### src/rtl/axi4_to_tlul.sv
// rtl/axi4_to_tlul.sv - AXI4 slave to TL-UL host bridge
// Bursts are split into single-beat TL-UL requests with one transaction in flight.
module axi4_to_tlul #(
  parameter int DataWidth   = 64,
  parameter int AddrWidth   = 32,
  parameter int IdWidth     = 8,
  parameter int SourceWidth = 8,
  parameter int MaxSize     = 6
) (
  input  logic                     clk_i,
  input  logic                     rst_i,
  input  logic [IdWidth-1:0]       axi_awid,
  input  logic [AddrWidth-1:0]     axi_awaddr,
  input  logic [7:0]               axi_awlen,
  input  logic [2:0]               axi_awsize,
  input  logic [1:0]               axi_awburst,
  input  logic                     axi_awvalid,
  output logic                     axi_awready,
  input  logic [DataWidth-1:0]     axi_wdata,
  input  logic [DataWidth/8-1:0]   axi_wstrb,
  input  logic                     axi_wlast,
  input  logic                     axi_wvalid,
  output logic                     axi_wready,
  output logic [IdWidth-1:0]       axi_bid,
  output logic [1:0]               axi_bresp,
  output logic                     axi_bvalid,
  input  logic                     axi_bready,
  input  logic [IdWidth-1:0]       axi_arid,
  input  logic [AddrWidth-1:0]     axi_araddr,
  input  logic [7:0]               axi_arlen,
  input  logic [2:0]               axi_arsize,
  input  logic [1:0]               axi_arburst,
  input  logic                     axi_arvalid,
  output logic                     axi_arready,
  output logic [IdWidth-1:0]       axi_rid,
  output logic [DataWidth-1:0]     axi_rdata,
  output logic [1:0]               axi_rresp,
  output logic                     axi_rlast,
  output logic                     axi_rvalid,
  input  logic                     axi_rready,
  output logic [AddrWidth-1:0]     tl_a_address,
  output logic [DataWidth-1:0]     tl_a_data,
  output logic [DataWidth/8-1:0]   tl_a_mask,
  output logic [2:0]               tl_a_opcode,
  output logic [MaxSize-1:0]       tl_a_size,
  output logic [SourceWidth-1:0]   tl_a_source,
  output logic                     tl_a_valid,
  input  logic                     tl_a_ready,
  input  logic [DataWidth-1:0]     tl_d_data,
  input  logic [2:0]               tl_d_opcode,
  input  logic [SourceWidth-1:0]   tl_d_source,
  input  logic [1:0]               tl_d_error,
  input  logic                     tl_d_valid,
  output logic                     tl_d_ready
);
  localparam int LaneBytes = DataWidth / 8;
  localparam int LaneBits  = $clog2(LaneBytes);

  localparam logic [2:0] OpPutFull       = 3'd0;
  localparam logic [2:0] OpPutPartial    = 3'd1;
  localparam logic [2:0] OpGet           = 3'd4;
  localparam logic [2:0] OpAccessAck     = 3'd0;
  localparam logic [2:0] OpAccessAckData = 3'd1;
  localparam logic [1:0] RespOkay        = 2'b00;
  localparam logic [1:0] RespSlverr      = 2'b10;
  localparam logic [1:0] BurstFixed      = 2'b00;
  localparam logic [1:0] BurstWrap       = 2'b10;

  typedef enum logic [3:0] {
    IDLE, W_DATA, W_REQ, W_RESP, W_DRAIN, B_RESP, R_REQ, R_RESP, R_DATA
  } state_e;

  state_e                 state;
  logic [IdWidth-1:0]     id_q;
  logic [AddrWidth-1:0]   addr_q;
  logic [7:0]             cnt_q;
  logic [2:0]             size_q;
  logic [1:0]             burst_q;
  logic                   err_q;
  logic                   prio_write_q;
  logic [DataWidth-1:0]   a_data_q;
  logic [LaneBytes-1:0]   a_mask_q;
  logic [2:0]             a_opcode_q;
  logic [DataWidth-1:0]   rdata_q;
  logic [1:0]             rresp_q;
  logic                   rlast_q;
  logic [1:0]             bresp_q;

  function automatic logic [LaneBytes-1:0] lane_mask(input logic [LaneBits-1:0] off,
                                                     input logic [2:0] sz);
    logic [2*LaneBytes-1:0] span;
    span = ((2*LaneBytes)'(1) << (32'd1 << sz)) - (2*LaneBytes)'(1);
    return LaneBytes'(span << off);
  endfunction

  function automatic logic [AddrWidth-1:0] step_addr(input logic [AddrWidth-1:0] a,
                                                     input logic [2:0] sz,
                                                     input logic [1:0] burst);
    logic [AddrWidth-1:0] inc;
    inc = AddrWidth'(1) << sz;
    if (burst == BurstFixed) return a;
    return (a & ~(inc - AddrWidth'(1))) + inc;
  endfunction

  logic                 idle, grant_w, grant_r, ill_aw, ill_ar, d_err_w, d_err_r;
  logic [AddrWidth-1:0] next_addr;
  logic                 unused_inputs;

  // Reset gates the address-channel readies so nothing is accepted while held.
  assign idle    = (state == IDLE) && !rst_i;
  assign grant_w = idle && axi_awvalid && (!axi_arvalid || prio_write_q);
  assign grant_r = idle && axi_arvalid && !grant_w;
  assign ill_aw  = (axi_awburst == BurstWrap) || (axi_awsize > 3'(LaneBits));
  assign ill_ar  = (axi_arburst == BurstWrap) || (axi_arsize > 3'(LaneBits));
  assign d_err_w = (tl_d_error != 2'b00) || (tl_d_opcode != OpAccessAck);
  assign d_err_r = (tl_d_error != 2'b00) || (tl_d_opcode != OpAccessAckData);
  assign next_addr     = step_addr(addr_q, size_q, burst_q);
  assign unused_inputs = ^{axi_wlast, tl_d_source};

  assign axi_awready  = grant_w;
  assign axi_arready  = grant_r;
  assign axi_wready   = (state == W_DATA) || (state == W_DRAIN);
  assign tl_a_valid   = (state == W_REQ) || (state == R_REQ);
  assign tl_d_ready   = (state == W_RESP) || (state == R_RESP);
  assign axi_bvalid   = (state == B_RESP);
  assign axi_rvalid   = (state == R_DATA);
  assign axi_bid      = id_q;
  assign axi_bresp    = bresp_q;
  assign axi_rid      = id_q;
  assign axi_rdata    = rdata_q;
  assign axi_rresp    = rresp_q;
  assign axi_rlast    = rlast_q;
  assign tl_a_address = addr_q;
  assign tl_a_data    = a_data_q;
  assign tl_a_mask    = a_mask_q;
  assign tl_a_opcode  = a_opcode_q;
  assign tl_a_size    = MaxSize'(size_q);
  assign tl_a_source  = SourceWidth'(id_q);

  always_ff @(posedge clk_i or posedge rst_i) begin
    if (rst_i) begin
      state        <= IDLE;
      id_q         <= '0;
      addr_q       <= '0;
      cnt_q        <= '0;
      size_q       <= '0;
      burst_q      <= '0;
      err_q        <= 1'b0;
      prio_write_q <= 1'b1;
      a_data_q     <= '0;
      a_mask_q     <= '0;
      a_opcode_q   <= '0;
      rdata_q      <= '0;
      rresp_q      <= '0;
      rlast_q      <= 1'b0;
      bresp_q      <= '0;
    end else begin
      case (state)
        IDLE: begin
          // The pointer only moves when both channels contend.
          if (axi_awvalid && axi_arvalid) prio_write_q <= !grant_w;
          if (grant_w) begin
            id_q    <= axi_awid;
            addr_q  <= axi_awaddr;
            cnt_q   <= axi_awlen;
            size_q  <= axi_awsize;
            burst_q <= axi_awburst;
            err_q   <= ill_aw;
            state   <= ill_aw ? W_DRAIN : W_DATA;
          end else if (grant_r) begin
            id_q    <= axi_arid;
            addr_q  <= axi_araddr;
            cnt_q   <= axi_arlen;
            size_q  <= axi_arsize;
            burst_q <= axi_arburst;
            err_q   <= ill_ar;
            if (ill_ar) begin
              rdata_q <= '0;
              rresp_q <= RespSlverr;
              rlast_q <= (axi_arlen == 8'd0);
              state   <= R_DATA;
            end else begin
              a_opcode_q <= OpGet;
              a_mask_q   <= lane_mask(axi_araddr[LaneBits-1:0], axi_arsize);
              state      <= R_REQ;
            end
          end
        end
        W_DATA: if (axi_wvalid) begin
          a_data_q   <= axi_wdata;
          a_mask_q   <= axi_wstrb;
          a_opcode_q <= (axi_wstrb == lane_mask(addr_q[LaneBits-1:0], size_q)) ?
                        OpPutFull : OpPutPartial;
          state      <= W_REQ;
        end
        W_REQ: if (tl_a_ready) state <= W_RESP;
        W_RESP: if (tl_d_valid) begin
          err_q <= err_q || d_err_w;
          if (cnt_q == 8'd0) begin
            bresp_q <= (err_q || d_err_w) ? RespSlverr : RespOkay;
            state   <= B_RESP;
          end else begin
            cnt_q  <= cnt_q - 8'd1;
            addr_q <= next_addr;
            state  <= W_DATA;
          end
        end
        W_DRAIN: if (axi_wvalid) begin
          if (cnt_q == 8'd0) begin
            bresp_q <= RespSlverr;
            state   <= B_RESP;
          end else begin
            cnt_q <= cnt_q - 8'd1;
          end
        end
        B_RESP: if (axi_bready) state <= IDLE;
        R_REQ: if (tl_a_ready) state <= R_RESP;
        R_RESP: if (tl_d_valid) begin
          rdata_q <= tl_d_data;
          rresp_q <= d_err_r ? RespSlverr : RespOkay;
          rlast_q <= (cnt_q == 8'd0);
          state   <= R_DATA;
        end
        R_DATA: if (axi_rready) begin
          if (cnt_q == 8'd0) begin
            state <= IDLE;
          end else begin
            cnt_q  <= cnt_q - 8'd1;
            addr_q <= next_addr;
            if (err_q) begin
              rlast_q <= (cnt_q == 8'd1);
            end else begin
              a_mask_q <= lane_mask(next_addr[LaneBits-1:0], size_q);
              state    <= R_REQ;
            end
          end
        end
        default: state <= IDLE;
      endcase
    end
  end
endmodule

### config.mk
export PLATFORM = ihp-sg13g2
export DESIGN_NAME = axi4_to_tlul
export DESIGN_NICKNAME = d
export VERILOG_FILES = /design/src/rtl/axi4_to_tlul.sv
export SDC_FILE = /design/constraint.sdc
export NUM_CORES = 1
export LEC_CHECK = 0
export CORE_UTILIZATION = 50
export CTS_BUF_LIST = sg13g2_buf_8
export CTS_CLUSTER_DIAMETER = 200
export DETAILED_ROUTE_END_ITERATION = 7
export DONT_BUFFER_PORTS = 1
export GPL_TIMING_DRIVEN = 0
export PLACE_DENSITY = 0.67
export SYNTH_ARGS = -nofsm -noshare
export SYNTH_HDL_FRONTEND = slang
export SYNTH_SLANG_ARGS = --single-unit
### constraint.sdc
create_clock -name clk_i -period 4.5 [get_ports clk_i]
set_input_delay 0 -clock clk_i [delete_from_list [all_inputs] [get_ports clk_i]]
set_output_delay 0 -clock clk_i [all_outputs]
set_load 0.01 [all_outputs]
==> summary.md, run 1 <==
| Metric | Value |
|---|---|
| DRC marker count from the first detailed-route iteration | `1130` |
| Sequential power share | `0.495` |
| CP required | `~4.7 ns` |
| Final Cell Area | `between 20000 and 30000 sq um` |
| CTS Sinks | `200` |
| CP max-delay cell | `dlygate4sd3_1` |
| Crit-path max FO | `8` |
| Fin crit share | `0.6107` |
| DR DRC count | `0` |
| Worst setup SP type | `flip-flop` |
| Die Width | `237.2 um` |
| DR WL/cell | `around 39 um` |
| Power, Total | `between 0.008 and 0.009 W` |
| Worst reg2reg path depth | `11` |
| Crit path from | `state[3]` |
| Failing checks | `max-fanout violations` |
| Die ar. | `56280 sq um` |
| First-pass GRT wire length | `~94 mm` |
| Area Overhead vs Synth | `28.65%` |
| Layout Utilization | `0.6513` |
| CP Capture Type | `flip-flop` |
| Htree depth | `5` |
| Filler-free cell count of the finished design | `around 1700` |
| Critical R2R Capture | `axi_bid[1]` |
| Detailed placement HPWL | `46.98 mm` |
| Logic pwr share | `0.341` |
| Syn Std Cell Area | `slightly above 20000 sq um` |
| Final Hold Vio Count | `0` |
| ANT nets after route | `0` |
| Peak Freq | `363.9 MHz` |
| Max Root-Sink Buffers | `3` |
| IO Count | `478` |
| GRT Util Overall | `0.1492` |
| Slew Limit Headroom | `0.8144` |
| Initial antenna violation count | `0` |
| Status | `complete, but fails checks` |
| Post-synthesis sequential area ratio | `0.4792` |
| First-pass DRT Iterations | `5` |
| Sw Share | `0.3318` |
| Hold WC Path Type | `input pin to flip-flop` |
| Crit path to | `axi_bid[1]` |
| Static Leak | `1099 nW` |
| RSZ-0062 raised after global routing | `false` |
| Clock Latency Late Sink | `about 0.31 ns` |
| Length of routed Metal3 wiring | `29.32 mm` |
| Total grt overflow | `0` |
| Metal4 wire length | `about 3.9 mm` |
| Largest stage delay, worst path | `0.41 ns` |
| Reg-to-Reg Start | `state[3]` |
| Final RePlAce weighted congestion | `about 0.59` |
| Layout cell share with drive strength beyond 1 | `0.06046` |
| Final wirelength | `approximately 66 mm` |
| Initial core utilization | `0.5063` |
| Min cycle time layout | `2.748 ns` |
| Worst path most repeated cell | `buf_1` |
| Measured slew at the worst slew-check pin | `between 0.4 and 0.5 ns` |
| Synth cell types | `36` |
| Pins over their fanout limit | `1` |
| Clk root buf | `buf_8` |
| Crit path DAT | `a little under 3 ns` |
| Setup CP Type | `flip-flop to flip-flop` |
| Yosys Warn Count | `1` |
| Pwr/cell area | `roughly 310 nW/um^2` |
| Die Y-Extent | `237.2 um` |
| Flop-to-flop setup slack | `roughly 1.8 ns` |
| Final Skew | `0.01244 ns` |
| Switching Power | `roughly 0.0027 W` |
| Post-CTS Resized | `0` |
| CTS buffer count | `49` |
| Total number of vias | `approximately 12000` |
| Port-buffer cells | `0` |
| Tap Cells | `0` |
| WL Metal2 | `between 30 and 40 mm` |
| Mapped Cells | `~1300` |
| Final Setup Violations | `0` |
| Vias per inst | `a little under 7` |
| Clk slew on worst S/H paths | `around 0.030 ns` |
| Core Box Area | `between 40000 and 50000 sq um` |
| Internal | `~0.0055 W` |
| Fin. max-slew vios | `0` |
| CTS tree | `built` |
| Placement Cell Area | `roughly 21000 sq um` |
| Syn Area/Cell | `15.94 sq um` |
| Inst Count DP | `between 1000 and 1500` |
| CP cell instances | `nor4_2 > nand3_1 > inv_4 > buf_1 > buf_2 > buf_1 > buf_2 > buf_1 > a22oi_1 > dlygate4sd3_1 > o21ai_1` |
| Max Cap Viol | `0` |
| Net count, final | `between 1500 and 2000` |
| Number of global-route vias before repair | `11350` |
| IR drop worst, VDD | `about 6.5 mV` |
| Antenna cells | `0` |
| Max layer used | `Metal5` |
| Placement row count | `between 50 and 60` |
| Largest net degree at the start of global routing | `17` |
| Clock share of power | `0.164` |
| Synth Register Bits | `200` |
| Filler cells | `roughly 1900` |
[critical path: cells and delay by family (launching register included)]
family,cells,cell delay [ns]
compound gates,2,0.17
buf+inv,7,1.58
flops,1,0.20
simple gates,2,0.64
[per-stage QoR]
stage,worst slack (ns),TNS [ns],hold slack [ns]
global placement,-1.075,-189.04,0.09802
detailed placement,1.895,0,0.1007
CTS,1.861,0,0.0009810
global route,1.617,0,0.009130
finish,1.752,0,0.01180
floorplan,0.3473,0,0.09557
[repair_timing]
action                                  in CTS  in global routing
endpoints found under the hold margin      188                  1
hold buffers                               234                  2
endpoints found under the setup margin       0                  0
setup buffers                                0                  0
[cells in the final DEF, fill, tap and decap left out, types with 20 or more instances in the layout]
master and count:
nor2_1 62, a21oi_1 44, mux2_1 119, and2_1 26, buf_1 192, nand3_1 46
o21ai_1 159, nand4_1 20, dlygate4sd3_1 236, a22oi_1 53, a21o_1 23, inv_1 118
buf_2 32, nand2_1 145, dfrbpq_1 200, buf_8 54, nor2b_1 20
[kinds of logic (layout without fill, tap and decap cells)]
family	Yosys count	count (layout)	share of synthesized area
buf+inv	242	641	0.08563
other cells	1	6	0.0003550
mux	119	119	0.1056
xor+xnor	8	8	0.005679
flops	200	200	0.4792
compound gates	292	292	0.1417
simple gates	421	421	0.1818
[how the worst min path moves through the flow]
stage,from,slack (ns),cells past startpoint,endpoint
2_1_floorplan,tl_d_data[0],0.1,2,axi_rdata[0]
3_3_place_gp,tl_d_data[37],0.1,2,axi_rdata[37]
3_5_place_dp,tl_d_data[20],0.10,2,axi_rdata[20]
4_1_cts,axi_arlen[0],0.001,3,cnt_q[0]
5_1_grt,axi_awaddr[30],0.009,4,tl_a_address[30]
6_report,axi_arlen[0],0.01,3,cnt_q[0]
[state kept, by name (all words and copies together), names as in the netlist, 3 cells and up]
signal / cells
size_q: 3
cnt_q: 8
axi_rdata: 64
tl_a_address: 32
tl_a_data: 64
axi_bid: 8
state: 4
tl_a_mask: 8
[cell type report]
class                           count  area [sq um]  share of cell area
Clock buffer                       49          1156             0.04393
Multi-Input combinational cell    840          8892              0.3380
Timing Repair Buffer              342          4623              0.1757
Sequential cell                   200          9798              0.3724
Inverter                          112         616.9             0.02345
Buffer                            130          1134             0.04311
Tie cell                            6         43.55            0.001655
Clock inverter                      8         43.55            0.001655
[synth_stat cells, drive strengths merged]
cell / count / area share
nand2: 146 / 0.052
nand2b: 7 / 0.0031
a21oi: 45 / 0.020
xor2: 3 / 0.0021
or3: 7 / 0.0043
nor2: 62 / 0.022
a221oi: 12 / 0.0085
and2: 26 / 0.012
o21ai: 159 / 0.071
or4: 4 / 0.0028
and4: 7 / 0.0050
nor3: 20 / 0.010
nand4: 20 / 0.011
or2: 16 / 0.0071
and3: 7 / 0.0043
nor4: 19 / 0.011
nand3: 46 / 0.020
tielo: 1 / 0.00035
nand3b: 14 / 0.0087
a22oi: 53 / 0.028
a21o: 23 / 0.014
dfrbpq: 200 / 0.48
xnor2: 5 / 0.0035
nor2b: 20 / 0.0089
inv: 112 / 0.030
buf: 130 / 0.055
mux2: 119 / 0.11
[layer usage]
layer | vias up | track usage
Metal1 | 5341 | -
Metal2 | 5714 | 0.3706
Metal3 | 587 | 0.2317
Metal4 | 10 | 0.008036
Metal5 | - | 0.0007488
[power by group through the flow]
stage | sequential, W | clock [W] | combinational (W)
floorplan | 0.00389 | 0 | 0.00184
global placement | 0.00413 | 0 | 0.00235
detailed placement | 0.00409 | 0 | 0.00253
CTS | 0.00407 | 0.00134 | 0.00274
global route | 0.00415 | 0.00142 | 0.00306
finish | 0.00409 | 0.00135 | 0.00282
(Power assumes the default switching activity.)
==> run 2: changes to the inputs <==
--- a/config.mk
+++ b/config.mk
@@ -11,7 +11,7 @@
 export DETAILED_ROUTE_END_ITERATION = 7
 export DONT_BUFFER_PORTS = 1
 export GPL_TIMING_DRIVEN = 0
-export PLACE_DENSITY = 0.67
+export PLACE_DENSITY = 0.7
 export SYNTH_ARGS = -nofsm -noshare
 export SYNTH_HDL_FRONTEND = slang
 export SYNTH_SLANG_ARGS = --single-unit
==> constraint.sdc (replaced) <==
create_clock -name clk_i -period 2.5 [get_ports clk_i]
set_input_delay 0 -clock clk_i [delete_from_list [all_inputs] [get_ports clk_i]]
set_output_delay 0 -clock clk_i [all_outputs]
set_load 0.01 [all_outputs]
==> summary.md, run 2 (synthesis results as in run 1) <==
| Metric | Value |
|---|---|
| CTS Sinks | `200 (unchanged)` |
| IR drop worst, VDD | `8.166 mV (+26%)` |
| Critical R2R Capture | `tl_a_address[9]` |
| Clock Latency Late Sink | `0.32 ns (about the same)` |
| Die Y-Extent | `237.2 um (unchanged)` |
| Final RePlAce weighted congestion | `0.5855 (about the same)` |
| Clk root buf | `buf_8` |
| First-pass GRT wire length | `91.74 mm (-2.7%)` |
| Crit path from | `state[1]` |
| DRC marker count from the first detailed-route iteration | `1180 (+4.4%)` |
| IO Count | `478 (unchanged)` |
| Pwr/cell area | `564.3 nW/um^2 (+79%)` |
| Number of global-route vias before repair | `11250 (-0.90%)` |
| Fin. max-slew vios | `0 (unchanged)` |
| Pins over their fanout limit | `1 (unchanged)` |
| Vias per inst | `6.860 (-0.69%)` |
| Status | `complete, but fails checks` |
| Levels on crit path | `15 (+4)` |
| Tap Cells | `0 (unchanged)` |
| Hold depth | `4 (+1)` |
| Peak Freq | `424.6 MHz (+17%)` |
| Placement row count | `53 (unchanged)` |
| Htree depth | `5 (unchanged)` |
| Inst Count DP | `1393 (-0.072%)` |
| DR WL/cell | `38.24 um (-1.6%)` |
| Logic pwr share | `0.338 (-0.003)` |
| Layout cell share with drive strength beyond 1 | `0.06365 (+0.003190)` |
| Worst setup SP type | `flip-flop` |
| Crit-path max FO | `8 (unchanged)` |
| Final wirelength | `64.28 mm (-2.0%)` |
| Initial core utilization | `0.5063 (unchanged)` |
| Clock share of power | `0.164 (about the same)` |
| ANT nets after route | `0 (unchanged)` |
| Hold WC Path Type | `input pin to flip-flop` |
| Reg-to-Reg Start | `state[1]` |
| Failing checks | `max-fanout violations` |
| Final Setup Violations | `0 (unchanged)` |
| Worst path most repeated cell | `buf_1` |
| DR DRC count | `0 (unchanged)` |
| Commonest non-fill, non-tap cell in the layout | `dlygate4sd3_1` |
| CTS tree | `built` |
| Hold Path Sink | `tl_a_opcode[0]` |
| CP Capture Type | `flip-flop` |
| Static Leak | `1122 nW (+2.1%)` |
| Setup CP Type | `flip-flop to flip-flop` |
| Pre-CTS WS | `0.1669 ns (-1.728 ns)` |
| Worst hold start | `axi_wstrb[7]` |
| Worst reg2reg path depth | `15 (+4)` |
| Largest stage delay, worst path | `0.38 ns (-0.03 ns)` |
| First-pass DRT Iterations | `5 (unchanged)` |
| Sw Share | `0.3303 (-0.001466)` |
| Power, Total | `0.01477 W (+79%)` |
| Initial antenna violation count | `0 (unchanged)` |
| GRT Util Overall | `0.1446 (-0.004658)` |
| Antenna cells | `0 (unchanged)` |
| Slew Limit Headroom | `0.8309 (+0.01644)` |
| Flop-to-flop setup slack | `0.14 ns (-1.61 ns)` |
| Total number of vias | `11530 (-1.0%)` |
| Sequential power share | `0.498 (+0.003)` |
| Largest net degree at the start of global routing | `17 (unchanged)` |
| Clk slew on worst S/H paths | `0.03 ns (about the same)` |
| Max Root-Sink Buffers | `3 (unchanged)` |
| Min cycle time layout | `2.355 ns (-0.3929 ns)` |
| CP cell instances | `buf_4 > buf_1 > nand3b_1 > buf_1 > o21ai_1 > buf_2 > buf_1 > nand2_1 > buf_1 > buf_1 > buf_2 > nand3_1 > dlygate4sd3_1 > o21ai_1 > a21oi_1` |
| Crit path buf inv count | `9 (+2)` |
| Max Cap Viol | `0 (unchanged)` |
| Final WS setup | `0.1447 ns (-1.607 ns)` |
| CP max-delay cell | `dlygate4sd3_1` |
| Final Skew | `0.01489 ns (+0.002445 ns)` |
| Core Box Area | `40390 sq um (unchanged)` |
| Internal | `0.009892 W (+79%)` |
| Port-buffer cells | `0 (unchanged)` |
| Crit path DAT | `2.54 ns (-0.37 ns)` |
| Filler-free cell count of the finished design | `1681 (-0.36%)` |
| CP required | `2.68 ns (-1.99 ns)` |
| Net count, final | `1940 (-0.31%)` |
| Area Overhead vs Synth | `28.01%` |
| Final Hold Vio Count | `0 (unchanged)` |
| Switching Power | `0.004879 W (+78%)` |
| Min Hold Slack | `0.01254 ns (+0.0007433 ns)` |
| Die Width | `237.2 um (unchanged)` |
| Total grt overflow | `0 (unchanged)` |
| Detailed placement HPWL | `46.10 mm (-1.9%)` |
| Measured slew at the worst slew-check pin | `0.4241 ns (-0.04122 ns)` |
| Critical path's top delay family | `buffers and inverters` |
| Die ar. | `56280 sq um (unchanged)` |
| CTS buffer count | `49 (unchanged)` |
| Most frequent cells in the layout | `225 x dlygate4sd3_1, 200 x dfrbpq_1, 194 x buf_1, 159 x o21ai_1, 145 x nand2_1` |
| Fin crit share | `0.9421 (+0.3314)` |
## run 2: cell count changes in the layout (fill, tap and decap cells not counted)
cell	delta
dlygate4sd3_1	-11
buf_2	+3
buf_1	+2
inv_1	-2
inv_2	+1
inv_4	+1
## run 2: final cells by class
class                           count  area [sq um]
Fill cell                        1813         14210
Buffer                            130          1134
Inverter                          112         624.2
Multi-Input combinational cell    840          8892
Sequential cell                   200          9798
Tie cell                            6         43.55
Clock buffer                       49          1156
Timing Repair Buffer              336          4485
Clock inverter                      8         43.55
## run 2: power by group through the flow
stage               logic [W]  registers, W  clock network, W
global route          0.00540       0.00746           0.00256
global placement      0.00419       0.00736                 0
CTS                   0.00482       0.00733           0.00240
floorplan             0.00332       0.00695                 0
finish                0.00499       0.00735           0.00243
detailed placement    0.00452       0.00736                 0
## run 2: worst max path at each step
| stage | endpoint | slack, ns |
|---|---|---|
| 2_1_floorplan | axi_rdata[0] | 0.77 |
| 3_5_place_dp | axi_rdata[38] | 0.17 |
| 4_1_cts | tl_a_address[5] | 0.02 |
| 3_3_place_gp | axi_rdata[7] | 0.23 |
| 6_report | tl_a_address[9] | 0.14 |
| 5_1_grt | tl_a_address[9] | -0.005 |
## run 2: per-stage QoR
stage               utilization  setup TNS [ns]  area, sq um
floorplan                     -               0        20490
global placement         0.5073               0        20490
detailed placement       0.5262               0        21250
CTS                      0.6469               0        26130
global route             0.6481       -0.004998        26180
finish                   0.6481               0        26180
## run 2: timing repair
action	in CTS	in global routing
endpoints found under the hold margin	185	0
hold buffers	225	0
endpoints found under the setup margin	0	5
setup buffers	0	6
resized for setup	0	3
## run 2: per-layer routing
metal,GRT usage,wire (um),vias to the layer above
Metal5,0,69,-
Metal4,0.01267,4952,12
Metal3,0.2229,28590,652
Metal2,0.3571,30670,5555
Metal1,-,-,5312
## run 2: tightest hold or removal path: cells and delay by family
kind            cells  cell delay [ns]
compound gates      3             0.21
simple gates        1             0.06
==> run 3: changes to the inputs <==
==> constraint.sdc (replaced) <==
create_clock -name clk_i -period 2.5 [get_ports clk_i]
set_input_delay 0 -clock clk_i [delete_from_list [all_inputs] [get_ports clk_i]]
set_output_delay 0 -clock clk_i [all_outputs]
set_load 0.05 [all_outputs]
==> summary.md, run 3 (synthesis results as in run 1) <==
| Metric | Value |
|---|---|
| Area Overhead vs Synth | `28.01% (unchanged)` |
| CP max-delay cell | `dlygate4sd3_1` |
| Detailed placement HPWL | `46.10 mm (unchanged)` |
| Filler cells | `1813 (unchanged)` |
| Failing checks | `max-fanout violations` |
| Number of global-route vias before repair | `11250 (unchanged)` |
| Htree depth | `5 (unchanged)` |
| Tap Cells | `0 (unchanged)` |
| Final wirelength | `64.26 mm (about the same)` |
| First-pass DRT Iterations | `5 (unchanged)` |
| Hold WC Path Type | `input pin to flip-flop` |
| Crit-path max FO | `8 (unchanged)` |
| Final WS setup | `0.1475 ns (+0.002801 ns)` |
| CP required | `2.68 ns (about the same)` |
| CTS Sinks | `200 (unchanged)` |
| Area occupied by multi-input gates | `8892 sq um (unchanged)` |
| CTS tree | `built` |
| CP Capture Type | `flip-flop` |
| Internal | `0.009900 W (about the same)` |
| Initial antenna violation count | `0 (unchanged)` |
| Clk slew on worst S/H paths | `0.03 ns (about the same)` |
| DRC marker count from the first detailed-route iteration | `1268 (+7.5%)` |
| Die ar. | `56280 sq um (unchanged)` |
| Logic pwr share | `0.313 (-0.025)` |
| Sequential power share | `0.542 (+0.044)` |
| Fin crit share | `0.9410 (-0.001120)` |
| Total number of vias | `11530 (-0.035%)` |
| Setup CP Type | `flip-flop to flip-flop` |
| Final Skew | `0.01552 ns (+0.0006272 ns)` |
| Measured slew at the worst slew-check pin | `0.6071 ns (+0.1829 ns)` |
| DR WL/cell | `38.22 um (about the same)` |
| Pins over their fanout limit | `1 (unchanged)` |
| Min cycle time layout | `2.353 ns (-0.002801 ns)` |
| Final Setup Violations | `0 (unchanged)` |
| Net count, final | `1940 (unchanged)` |
| Fin. max-slew vios | `0 (unchanged)` |
| Die Y-Extent | `237.2 um (unchanged)` |
| Vias per inst | `6.857 (about the same)` |
| Commonest non-fill, non-tap cell in the layout | `dlygate4sd3_1` |
| Status | `complete, but fails checks` |
| Largest net degree at the start of global routing | `17 (unchanged)` |
| Clock share of power | `0.145 (-0.019)` |
| CP cell instances | `buf_4 > buf_1 > nand3b_1 > buf_1 > o21ai_1 > buf_2 > buf_1 > nand2_1 > buf_1 > buf_1 > buf_2 > nand3_1 > dlygate4sd3_1 > o21ai_1 > a21oi_1` |
| DR DRC count | `0 (unchanged)` |
| Largest stage delay, worst path | `0.38 ns (about the same)` |
| Final RePlAce weighted congestion | `0.5855 (unchanged)` |
| Antenna cells | `0 (unchanged)` |
| Initial core utilization | `0.5063 (unchanged)` |
| Layout cell share with drive strength beyond 1 | `0.06365 (unchanged)` |
| Clk root buf | `buf_8` |
| Total grt overflow | `0 (unchanged)` |
| Crit path DAT | `2.53 ns (about the same)` |
| Most frequent cells in the layout | `225 x dlygate4sd3_1, 200 x dfrbpq_1, 194 x buf_1, 159 x o21ai_1, 145 x nand2_1` |
| Clock Latency Late Sink | `0.32 ns (about the same)` |
| Post-Route Setup TNS | `0 ns (unchanged)` |
| Pre-CTS WS | `0.1669 ns (unchanged)` |
| Core Box Area | `40390 sq um (unchanged)` |
| Flop-to-flop setup slack | `0.15 ns (about the same)` |
| GRT Util Overall | `0.1446 (unchanged)` |
| Sw Share | `0.4071 (+0.07677)` |
| Max Root-Sink Buffers | `3 (unchanged)` |
| Static Leak | `1122 nW (unchanged)` |
| IO Count | `478 (unchanged)` |
| Slew Limit Headroom | `0.7579 (-0.07296)` |
| Peak Freq | `425.1 MHz (+0.12%)` |
| Register Area | `9798 sq um (unchanged)` |
| IR drop worst, VDD | `9.899 mV (+21%)` |
| ANT nets after route | `0 (unchanged)` |
| Placement row count | `53 (unchanged)` |
| Max Cap Viol | `0 (unchanged)` |
| Final Hold Vio Count | `0 (unchanged)` |
| Pwr/cell area | `637.9 nW/um^2 (+13%)` |
| Switching Power | `0.006797 W (+39%)` |
| Die Width | `237.2 um (unchanged)` |
| First-pass GRT wire length | `91.74 mm (unchanged)` |
| CTS buffer count | `49 (unchanged)` |
| Port-buffer cells | `0 (unchanged)` |
| Worst path most repeated cell | `buf_1` |
| Worst setup SP type | `flip-flop` |
[run 3: path summary, 6_finish.rpt]
kind                               from               to  cells past startpoint
max                            state[1]  tl_a_address[9]                     15
min                        axi_wstrb[7]   tl_a_opcode[0]                      4
max reg2reg                    state[1]  tl_a_address[9]                     15
min reg2reg                    cnt_q[4]         cnt_q[4]                      2
max in group asynchronous         rst_i     axi_rdata[0]                      5
min in group asynchronous         rst_i         cnt_q[5]                      3
[run 3: metal layers]
metal | share of wire | routed length (um) | vias to the layer above | global-route usage
Metal4 | 0.079 | 5091 | 2 | 0.01267
Metal3 | 0.44 | 28590 | 672 | 0.2229
Metal5 | 0.00016 | 10 | - | 0
Metal1 | - | - | 5315 | -
Metal2 | 0.48 | 30570 | 5538 | 0.3571
[run 3: metrics by stage]
step,std cells,instance area [sq um],power [W],hold slack (ns),utilization
finish,1681,26180,0.01670,0.01371,0.6481
global route,1681,26180,0.01735,0.01587,0.6481
CTS,1675,26130,0.01648,0.0008072,0.6469
detailed placement,1393,21250,0.01382,0.1011,0.5262
global placement,1288,20490,0.01348,0.09767,0.5073
floorplan,1288,20490,0.01220,0.09557,-
[run 3: layout make-up]
class,instances,area share
clock inverters,8,0.001664
inverters,112,0.02384
flip-flops and latches,200,0.3743
tie cells,6,0.001664
clock buffers,49,0.04415
repair buffers,336,0.1713
multi-input cells,840,0.3397
plain buffers,130,0.04332
[run 3: power groups by stage]
stage	Combinational [W]	Clock [W]	Sequential (W)
after detailed placement	0.00476	0	0.00906
after CTS	0.00505	0.00240	0.00902
final	0.00523	0.00243	0.00904
after global routing	0.00564	0.00256	0.00916
after global placement	0.00443	0	0.00905
after floorplan	0.00354	0	0.00865
[run 3: timing repair]
action | in CTS | in global routing
resized for setup | 0 | 3
setup buffers | 0 | 6
setup endpoints to repair | 0 | 9
hold buffers | 225 | 0
hold endpoints to repair | 185 | 0
[run 3: critical path: cells and delay by family (launching register included)]
kind,cells,cell delay (ns)
AOI/OAI and AO/OA,3,0.19
buffers and inverters,9,1.57
DFF,1,0.21
and+or+nand+nor,3,0.26
